<file path="config.mk">
export PLATFORM = ihp-sg13g2
export DESIGN_NAME = id_ex_stage
export DESIGN_NICKNAME = d
export VERILOG_FILES = /design/src/rtl/id_ex_stage.sv
export SDC_FILE = /design/constraint.sdc
export NUM_CORES = 1
export LEC_CHECK = 0
export BUFFER_PORTS_ARGS = -buffer_cell sg13g2_buf_4
export CORE_UTILIZATION = 53
export CTS_CLUSTER_DIAMETER = 30
export DETAILED_ROUTE_END_ITERATION = 12
export PLACE_DENSITY = 0.83
export SLEW_MARGIN = 0
export SYNTH_ARGS = -nofsm -noshare
export SYNTH_HDL_FRONTEND = slang
export SYNTH_SLANG_ARGS = --single-unit
</file>
<file path="constraint.sdc">
create_clock -name clk -period 1.2 [get_ports clk]
set_clock_uncertainty 0.05 [all_clocks]
set_input_delay 0.12 -clock clk [delete_from_list [all_inputs] [get_ports clk]]
set_output_delay 0.12 -clock clk [all_outputs]
set_load 0.02 [all_outputs]
</file>
<file path="src/rtl/id_ex_stage.sv">
// id_ex_stage: ID/EX pipeline register with load-use hazard detection.
// Sits in front of the forwarding unit. It turns a load-use dependency into a
// single-cycle front-end stall plus a bubble. It also supports flush (the
// stage is killed) and ex_hold (the stage is frozen).
// Optional build macro STALL_CNT_EN: when defined, stall_count counts stall
// cycles. When it is not defined, stall_count is tied to zero.
module id_ex_stage #(
  parameter int DATA_W   = 64,
  parameter int REG_W    = 5,
  parameter int CTRL_W   = 8,
  parameter int ZERO_REG = 31
) (
  input  logic              clk,
  input  logic              rst,
  input  logic              id_valid,
  input  logic [REG_W-1:0]  id_rs1,
  input  logic [REG_W-1:0]  id_rs2,
  input  logic              id_use_rs1,
  input  logic              id_use_rs2,
  input  logic [REG_W-1:0]  id_rd,
  input  logic [DATA_W-1:0] id_rdata1,
  input  logic [DATA_W-1:0] id_rdata2,
  input  logic [DATA_W-1:0] id_imm,
  input  logic [CTRL_W-1:0] id_ctrl,
  input  logic              id_mem_read,
  input  logic              id_reg_write,
  input  logic              flush,
  input  logic              ex_hold,
  output logic              stall,
  output logic              ex_valid,
  output logic [REG_W-1:0]  ex_rs1,
  output logic [REG_W-1:0]  ex_rs2,
  output logic [REG_W-1:0]  ex_rd,
  output logic [DATA_W-1:0] ex_rdata1,
  output logic [DATA_W-1:0] ex_rdata2,
  output logic [DATA_W-1:0] ex_imm,
  output logic [CTRL_W-1:0] ex_ctrl,
  output logic              ex_mem_read,
  output logic              ex_reg_write,
  output logic [31:0]       stall_count
);

  localparam logic [REG_W-1:0] ZERO_R = REG_W'(ZERO_REG);

  logic              valid_q, valid_d;
  logic [REG_W-1:0]  rs1_q, rs1_d, rs2_q, rs2_d, rd_q, rd_d;
  logic [DATA_W-1:0] rdata1_q, rdata1_d, rdata2_q, rdata2_d, imm_q, imm_d;
  logic [CTRL_W-1:0] ctrl_q, ctrl_d;
  logic              mem_read_q, mem_read_d, reg_write_q, reg_write_d;
  logic              load_use;

  // The load in EX would feed the instruction in decode before its data exists.
  // XZR is never a real producer, and an empty decode slot consumes nothing.
  always_comb begin
    load_use = valid_q & mem_read_q & reg_write_q & (rd_q != ZERO_R) & id_valid &
               ((id_use_rs1 & (id_rs1 == rd_q)) | (id_use_rs2 & (id_rs2 == rd_q)));
    // A flush kills the fetch path upstream, so a load-use freeze is pointless.
    stall = ex_hold | (load_use & ~flush);
  end

  // Next-state selection: flush > hold > load-use bubble > normal capture.
  always_comb begin
    valid_d     = valid_q;
    rs1_d       = rs1_q;
    rs2_d       = rs2_q;
    rd_d        = rd_q;
    rdata1_d    = rdata1_q;
    rdata2_d    = rdata2_q;
    imm_d       = imm_q;
    ctrl_d      = ctrl_q;
    mem_read_d  = mem_read_q;
    reg_write_d = reg_write_q;
    if (flush || (!ex_hold && load_use)) begin
      // Bubble: the data fields are don't-care and are driven to zero.
      valid_d     = 1'b0;
      rs1_d       = '0;
      rs2_d       = '0;
      rd_d        = '0;
      rdata1_d    = '0;
      rdata2_d    = '0;
      imm_d       = '0;
      ctrl_d      = '0;
      mem_read_d  = 1'b0;
      reg_write_d = 1'b0;
    end else if (!ex_hold) begin
      valid_d     = id_valid;
      rs1_d       = id_rs1;
      rs2_d       = id_rs2;
      rd_d        = id_rd;
      rdata1_d    = id_rdata1;
      rdata2_d    = id_rdata2;
      imm_d       = id_imm;
      ctrl_d      = id_ctrl;
      mem_read_d  = id_mem_read & id_valid;
      reg_write_d = id_reg_write & id_valid;
    end
  end

  // Pipeline register with synchronous reset.
  always_ff @(posedge clk) begin
    if (rst) begin
      valid_q     <= 1'b0;
      rs1_q       <= '0;
      rs2_q       <= '0;
      rd_q        <= '0;
      rdata1_q    <= '0;
      rdata2_q    <= '0;
      imm_q       <= '0;
      ctrl_q      <= '0;
      mem_read_q  <= 1'b0;
      reg_write_q <= 1'b0;
    end else begin
      valid_q     <= valid_d;
      rs1_q       <= rs1_d;
      rs2_q       <= rs2_d;
      rd_q        <= rd_d;
      rdata1_q    <= rdata1_d;
      rdata2_q    <= rdata2_d;
      imm_q       <= imm_d;
      ctrl_q      <= ctrl_d;
      mem_read_q  <= mem_read_d;
      reg_write_q <= reg_write_d;
    end
  end

  assign ex_valid     = valid_q;
  assign ex_rs1       = rs1_q;
  assign ex_rs2       = rs2_q;
  assign ex_rd        = rd_q;
  assign ex_rdata1    = rdata1_q;
  assign ex_rdata2    = rdata2_q;
  assign ex_imm       = imm_q;
  assign ex_ctrl      = ctrl_q;
  assign ex_mem_read  = mem_read_q;
  assign ex_reg_write = reg_write_q;

`ifdef STALL_CNT_EN
  logic [31:0] stall_cnt_q;

  // Free-running stall-cycle counter. It wraps naturally and is cleared by reset.
  always_ff @(posedge clk) begin
    if (rst) begin
      stall_cnt_q <= 32'd0;
    end else if (stall) begin
      stall_cnt_q <= stall_cnt_q + 32'd1;
    end
  end

  assign stall_count = stall_cnt_q;
`else
  assign stall_count = 32'd0;
`endif

endmodule

</file>
==> flow_summary.toml, run 1 <==
[die]
die_w_um = 248
ios = 475
die_y_um = 248
initial_core_util = 0.543
row_count = 55

[placement]
gp_congestion = 0.612
placed_area_um2 = 35300
dp_hpwl_mm = 60.1
port_buffers = 442
place_ws_ps = -206

[clock_tree]
cts_made_buffers = 82
cts_root_buffer = "buf_8"
cts.htree.levels = 4
cts_hold_buf = 217
cts_sinks = 218
clockBufferDepth = 3
cts_resized = 42
cts_setup_buffers = 14

[yosys]
yosysMostFrequentCell = "a22oi_1"
synthTopCellsByArea = "dfrbpq_1, a221oi_1, a22oi_1"
synth.top_cell.area_share = 0.446
synth_cell_types = 25
yosysSeqAreaShare = 0.446
synth_common_cells = "a22oi_1, a221oi_1, and2_1, dfrbpq_1, nand2b_1"
synth_area_um2 = 23900
yosys.area.top_type = "dfrbpq_1"
yosys_warnings = 1
yosys_register_bits = 218
synth.avg_cell_area_um2 = 15.3
dominantRegCellSynth = "dfrbpq_1"
netlist_instances = 1562

[run_status]
status = "did not finish"
stop_stage = "4_1_cts"
tool.error = "[ERROR DPL-0033] detailed placement checks failed during check placement."
[logic make-up after synthesis]
group | after synthesis | share of synthesized area
other cells | 2 | 0.000607
simple gates | 663 | 0.237
xor+xnor | 10 | 0.00607
compound gates | 439 | 0.232
buf+inv | 230 | 0.0776
flops | 218 | 0.446
[stage by stage]
stage               hold slack [ps]  cells  setup TNS [ps]  utilization
floorplan                       224   1810               0            -
global placement                282   2411           -7330        0.800
detailed placement              286   2413          -14240        0.800
==> run 2, diff against run 1 <==
CORE_UTILIZATION = 38   (was 53)
CTS_CLUSTER_DIAMETER = unset   (was 30)
PLACE_DENSITY = unset   (was 0.83)
PLACE_DENSITY_LB_ADDON = 0.15   (was unset)
==> flow_summary.toml, run 2 <==
[power_and_ir_drop]
p_total_w = 0.0204
leakage_nw = 1750
powerDensity_nw_per_um2 = 481
irDropWorstVdd_mv = 16.4

[grt]
antenna_found_initial = 0
grt_pass1_vias = 15700
grt_max_degree = 9
grt_overflow = 0
grt_pass1_wl_mm = 114
track_usage = 0.118

[worst_setup_path]
critPathLaunchType = "register"
worst_r2r_path_depth = 11
setup.worst_path.end_class = "primary output"
worstPathArrival_ps = 1280
crit_type = "register to primary output"
cp.required_ps = 1030
rr_endpoint = "ex_rdata1[9]"
rr_startpoint = "ex_rd[0]"
crit_path_max_fanout = 3
r2r_slack_ps = -220

[placement]
placed_area_um2 = 35500
gp_congestion = 0.609
port_buffers = 442
dp_hpwl_mm = 58.5
place_inst = 2412

[clock_tree]
clockBufferDepth = 3
cts_made_buffers = 33
cts_tree = "done"
clock_latency_ps = 310
cts.htree.levels = 2
cts_sinks = 218
clk_pin_slew_ps = 30
cts_root_buffer = "buf_8"

[detailed_routing]
drt-total-wl_mm = 76.8
detail-route-antenna-nets = 0
drt-initial-drc-count = 983
wl_metal4_mm = 2.76
drc = 0
post_drt_via_cell_ratio = 5.68
vias = 15200
firstDrtPassIters = 5
metal2Wirelength_mm = 41.0
wl_per_cell_um = 28.6
wl_metal3_mm = 33.0

[min_path]
min_path_type = "input port to register"
whs_path_depth = 4
holdCritStartpoint = "id_rdata2[1]"
holdPathEnd = "ex_rdata2[1]"

[yosys]
synth_comb_area_leader = "simple AND/OR/NAND/NOR gates"
synth-simple-area-share = 0.237
synthTopCellsByArea = "dfrbpq_1, a221oi_1, a22oi_1"
synthMuxAreaShare = 0
yosys.area.top_type = "dfrbpq_1"
synth_area_um2 = 23900
yosysSeqAreaShare = 0.446
synth_common_cells = "a22oi_1, a221oi_1, and2_1, dfrbpq_1, nand2b_1"
yosysMostFrequentCell = "a22oi_1"
yosys_register_bits = 218
dominantRegCellSynth = "dfrbpq_1"
synth_cell_types = 25
synth.top_cell.area_share = 0.446
synth_compound_area_frac = 0.232
synth_xor_area_frac = 0.00607
yosys_warnings = 1
netlist_instances = 1562
synth.avg_cell_area_um2 = 15.3

[timing]
drv_fanout = 0
setup_tns_ps = -28390
worst_slew_pin_slew_ps = 202
period_minus_slack_ps = 1450
final.setup.worst_slack_ps = -255
hold_viol = 0
maxSlewViolCount = 0
maxSlewHeadroom = 0.920
setup_viol = 218
holdWs_ps = 19.3
fmax_mhz = 687
finalCritPeriodShare = 1.21
rsz0062_at_grt = "yes"

[die]
coreArea_um2 = 62500
row_count = 66
die_w_um = 286
die_y_um = 286
taps = 0
initial_core_util = 0.383
die_area_um2 = 81800
ios = 475

[layout]
drive_gt1_frac = 0.284
syn_to_final_growth_pct = 76.8
final_cells = 2682
final_common_cell = "buf_4"
num-fill-cells = 2895
design_area_um2 = 42300
n_antenna_cell = 0
final-seq-area_um2 = 10700
multiInputGateArea_um2 = 11400
final_nets = 2907
final_cell_mix = "buf_4, a22oi_1, a221oi_1, nand2b_1, tiehi"

[flow_run]
cap_violations = 0

[run_status]
violations = "negative setup slack"
status = "finished with violations"
## run 2: cell counts after synthesis
No cell type changed its count.
## run 2: metrics by stage
| stage | utilization | setup WS (ps) |
|---|---|---|
| CTS | 0.660 | -302 |
| detailed placement | 0.569 | -273 |
| global route | 0.677 | -373 |
| finish | 0.677 | -255 |
| global placement | 0.568 | -100 |
| floorplan | - | 3.65 |
## run 2: routing by layer
metal   vias up  track usage  part of all wire
Metal5        -            0                 0
Metal2     6962        0.295              0.53
Metal1     7845            -                 -
Metal4        0      0.00362             0.036
Metal3      436        0.185              0.43
## run 2: cell type report
class / instances / area share
clock buffers: 34 / 0.0339
inverters: 1 / 0.000129
multi-input cells: 1112 / 0.269
flip-flops and latches: 218 / 0.253
tie cells: 250 / 0.0429
repair buffers: 1067 / 0.402
## run 2: worst max-delay path by stage
stage               slack, ps  startpoint             to
floorplan                   4    ex_rd[3]          stall
global placement         -100   id_rs2[4]  ex_rdata2[31]
detailed placement       -270    ex_rd[4]  ex_rdata1[60]
CTS                      -300    ex_rd[0]          stall
global route             -370    ex_rd[0]          stall
finish                   -250    ex_rd[0]          stall
## run 2: cells by family (layout without fill, tap and decap cells)
kind of cell,after synthesis,count (layout)
flip-flops,218,218
buffers and inverters,230,1102
XOR/XNOR,10,10
other,2,250
AO/OA/AOI/OAI,439,439
AND/OR/NAND/NOR,663,663
## run 2: power breakdown
group	internal (W)	switching, W
Combinational	0.00218	0.00162
Sequential	0.0104	0.000202
Clock	0.00380	0.00220
Total	0.0163	0.00403
## run 2: timing repair
action                     CTS  global route
setup endpoints to repair  205           219
pin swaps                   13            36
setup buffers               31            16
hold endpoints to repair   205             1
gates resized for setup     86            97
hold buffers               205             1
## run 2: worst max-delay path: stages, from the launching register on
cell and delay, ps:
dfrbpq_2 190, xor2_1 110, nor4_2 200, buf_8 130, a22oi_1 90, o21ai_1 120
buf_4 130
Power figures use the tool's default switching activity.
==> run 3, diff against run 2 <==
ABC_AREA = 1   (was unset)
==> flow_summary.toml, run 3 <==
[detailed_routing]
drc = 0
post_drt_via_cell_ratio = 4.59
wl_per_cell_um = 29.1
drt-total-wl_mm = 45.9
drt-initial-drc-count = 185
firstDrtPassIters = 4
detail-route-antenna-nets = 0
vias = 7246

[worst_setup_path]
slowest_delay_ps = 200
critPathLaunchType = "register"
crit_path_max_fanout = 4
cp.required_ps = 1030
setup.worst_path.end_class = "primary output"
cp_cell_sequence = "xor2_1 > nor2_1 > nand3_1 > nand2_2 > nand2_2 > o21ai_1 > buf_4"
r2r_slack_ps = -110
cp_slowest_cell = "dfrbpq_2"
worstPathArrival_ps = 1150
cp_common_cell = "nand2_2"
crit_type = "register to primary output"

[timing]
maxSlewViolCount = 0
fmax_mhz = 759
finalCritPeriodShare = 1.10
setup_tns_ps = -17960
worst_slew_pin_slew_ps = 209
final.setup.worst_slack_ps = -117
rsz0062_at_grt = "yes"
setup_viol = 220
maxSlewHeadroom = 0.917
hold_viol = 0
period_minus_slack_ps = 1320
drv_fanout = 0

[yosys]
synth_cell_types = 23
yosys.area.top_type = "dfrbpq_1"
netlist_instances = 777
synth.top_cell.area_share = 0.578
yosys_register_bits = 218
dominantRegCellSynth = "dfrbpq_1"
synthTopCellsByArea = "dfrbpq_1, mux2_1, nor2b_2"
yosysSeqAreaShare = 0.578
yosys_warnings = 1
synth_area_um2 = 18500
yosysMostFrequentCell = "dfrbpq_1"
synth_common_cells = "dfrbpq_1, mux2_1, nor2b_1, nor2b_2, buf_1"
synth.avg_cell_area_um2 = 23.8

[run_status]
status = "finished with violations"
violations = "negative setup slack"

[clock_tree]
clk_pin_slew_ps = 30
cts.htree.levels = 2
clockBufferDepth = 3
cts_tree = "done"
cts_root_buffer = "buf_8"
cts_sinks = 218
cts_made_buffers = 33
clock_latency_ps = 300

[power_and_ir_drop]
p_total_w = 0.0184
irDropWorstVdd_mv = 12.5
powerDensity_nw_per_um2 = 602
leakage_nw = 1370

[grt]
grt_max_degree = 9
use_metal3 = 0.154
antenna_found_initial = 0
grt_pass1_wl_mm = 65.4
use_metal4 = 0
track_usage = 0.0897
top_usage_layer = "Metal2"
grt_pass1_vias = 8235
grt_overflow = 0
use_metal2 = 0.209

[layout]
final_cell_mix = "buf_4, tiehi, mux2_1"
final_common_cell = "buf_4"
n_antenna_cell = 0
drive_gt1_frac = 0.456
final_nets = 1805
syn_to_final_growth_pct = 65.5
final_cells = 1580

[die]
die_area_um2 = 65300
coreArea_um2 = 47400
taps = 0
row_count = 57
die_w_um = 255
die_y_um = 255
ios = 475
initial_core_util = 0.390

[placement]
port_buffers = 442
gp_congestion = 0.583
dp_hpwl_mm = 38.0
place_inst = 1490

[flow_run]
cap_violations = 0

[min_path]
min_path_type = "input port to register"
run 3: path summary, 6_finish.rpt:
path	from	endpoint	cells after the start
max	ex_rd[0]	stall	7
min	id_mem_read	ex_mem_read	4
max reg2reg	ex_rd[0]	ex_imm[32]	11
min reg2reg	ex_mem_read	ex_mem_read	3
run 3: logic make-up (layout without fill, tap and decap cells):
logic type | Yosys count | after routing | synth area share
simple gates | 244 | 244 | 0.139
flops | 218 | 218 | 0.578
mux | 214 | 214 | 0.210
buf+inv | 85 | 640 | 0.0630
xor+xnor | 8 | 8 | 0.00629
compound gates | 6 | 6 | 0.00295
other cells | 2 | 250 | 0.000786
run 3: critical path: cells and delay by family, from the launching register on:
kind | cells | cell delay (ps)
flip-flops | 1 | 200
AND/OR/NAND/NOR | 4 | 300
XOR/XNOR | 1 | 110
AO/OA/AOI/OAI | 1 | 100
buffers and inverters | 1 | 130
run 3: per-layer routing:
metal / vias to the layer above / wire, um
Metal5: - / 0
Metal1: 4086 / -
Metal4: 0 / 735
Metal3: 50 / 21500
Metal2: 3110 / 23600
run 3: timing repair:
| item | in CTS | in global routing |
|---|---|---|
| endpoints found under the setup margin | 163 | 220 |
| resized for setup | 81 | 72 |
| setup buffers | 24 | 9 |
| hold buffers | 14 | 14 |
| pin swaps | 14 | 13 |
| hold endpoints to repair | 14 | 14 |
run 3: through the flow:
stage	cell area, um^2	utilization	hold slack (ps)	worst slack, ps
after floorplan	20300	-	235	1.92
after global placement	27000	0.569	309	-46.7
after CTS	29900	0.631	0.252	-148
after global routing	30600	0.645	0.868	-231
final	30600	0.645	19.3	-117
after detailed placement	27000	0.569	314	-67.6
run 3: final cells by class:
class                   count  area (um^2)
flip-flops and latches    218        10700
tie cells                 250         1810
multi-input cells         472         6810
repair buffers            601         9780
clock buffers              34         1430
fillers                  2219        16800
inverters                   5         38.1
run 3: where the power goes:
part	internal, W	switching [W]	total [W]
logic	0.00155	0.000780	0.00233
clock network	0.00380	0.00207	0.00587
registers	0.0101	0.0000865	0.0102
==> run 4, diff against run 3 <==
SETUP_SLACK_MARGIN = 0.05   (was unset)
==> flow_summary.toml, run 4 (same netlist as run 3, synthesis figures left out) <==
[timing]
final.setup.worst_slack_ps = -190
maxSlewViolCount = 0
holdWs_ps = 26.7
worst_slew_pin_slew_ps = 226
maxSlewHeadroom = 0.910
rsz0062_at_grt = "yes"
period_minus_slack_ps = 1390
setup_viol = 219
finalCritPeriodShare = 1.16
drv_fanout = 0
hold_viol = 0
fmax_mhz = 719

[detailed_routing]
wl_metal3_mm = 21.4
maxUsedRoutingLayer = "Metal4"
drt-initial-drc-count = 277
metal2Wirelength_mm = 24.2
wl_per_cell_um = 29.5
wl_metal4_um = 322
vias = 7169
drc = 0
post_drt_via_cell_ratio = 4.60
drt-total-wl_mm = 45.9
firstDrtPassIters = 4
detail-route-antenna-nets = 0

[clock_tree]
clockBufferDepth = 3
cts_sinks = 218
cts_made_buffers = 33
cts.htree.levels = 2
cts_root_buffer = "buf_8"
clock_latency_ps = 300
cts_tree = "done"
clk_pin_slew_ps = 30

[power_and_ir_drop]
powerDensity_nw_per_um2 = 604
irDropWorstVdd_mv = 9.12
p_total_w = 0.0184
leakage_nw = 1390

[grt]
grt_pass1_vias = 8116
grt_pass1_wl_mm = 65.2
grt_overflow = 0
track_usage = 0.0890
antenna_found_initial = 0
grt_max_degree = 9

[min_path]
min_path_type = "input port to register"

[run_status]
status = "finished with violations"
violations = "negative setup slack"

[worst_setup_path]
slowest_delay_ps = 200
crit_type = "register to primary output"
crit_path_max_fanout = 4
cp_common_cell = "nand2_2"
cp_slowest_cell = "dfrbpq_2"
cp_cell_sequence = "xnor2_1 > nand2_1 > nor2_2 > nand2_2 > nand2_2 > buf_2 > nand2_2 > o21ai_1 > buf_4"
path_delay_family = "simple AND/OR/NAND/NOR gates"
worst-path-buf-inv = 2
setup.worst_path.end_class = "primary output"
critPathLaunchType = "register"
cp.required_ps = 1030
worstPathArrival_ps = 1220

[placement]
gp_congestion = 0.604
port_buffers = 442
dp_hpwl_mm = 38.5
placed_area_um2 = 27000

[die]
taps = 0
coreArea_um2 = 47400
initial_core_util = 0.390
die_area_um2 = 65300
ios = 475
row_count = 57
die_y_um = 255
die_w_um = 255

[layout]
final_cell_mix = "buf_4, tiehi, mux2_1"
final_common_cell = "buf_4"
design_area_um2 = 30500
final_nets = 1784
drive_gt1_frac = 0.457
syn_to_final_growth_pct = 64.9
n_antenna_cell = 0
num-fill-cells = 2183

[flow_run]
cap_violations = 0
run 4: cell type report:
| cell class | count | area [um^2] | share of cell area |
|---|---|---|---|
| Inverter | 5 | 34.5 | 0.00113 |
| Clock buffer | 34 | 1430 | 0.0470 |
| Multi-Input combinational cell | 472 | 6770 | 0.222 |
| Tie cell | 250 | 1810 | 0.0596 |
| Timing Repair Buffer | 580 | 9720 | 0.319 |
| Sequential cell | 218 | 10700 | 0.351 |
run 4: where the power goes:
part / switching (W) / internal [W]
registers: 0.0000887 / 0.0101
clock network: 0.00206 / 0.00380
logic: 0.000781 / 0.00155
run 4: stage by stage:
stage	cells	TNS [ps]	utilization	worst slack, ps
6_report	1559	-26420	0.643	-190
4_1_cts	1534	-11330	0.617	-186
3_5_place_dp	1484	-1020	0.570	-37.6
2_1_floorplan	1025	0	-	52.2
3_3_place_gp	1483	-244	0.570	-9.82
5_1_grt	1559	-50720	0.643	-321
run 4: final timing paths:
kind                 startpoint             to  slack (ps)  cells after the start
hold reg to reg   ex_rdata1[42]  ex_rdata1[42]         330                      2
hold / removal       id_imm[36]     ex_imm[36]          30                      3
setup reg to reg       ex_rd[4]   ex_rdata2[7]        -160                     12
setup / recovery       ex_rd[4]          stall        -190                      9
run 4: repair_timing:
action / CTS / global route
hold buffers: 8 / 10
endpoints found under the hold margin: 7 / 10
pin swaps: 6 / 7
setup buffers: 8 / 18
resized for setup: 44 / 94
endpoints found under the setup margin: 188 / 219
run 4: tightest hold or removal path, stage by stage:
cell	delay (ps)
buf_4	60
mux2_1	100
nor2b_1	60
run 4: layer usage:
metal / track usage / vias to the layer above
Metal5: 0 / -
Metal4: 0 / 0
Metal3: 0.154 / 46
Metal2: 0.207 / 3073
Metal1: - / 4050
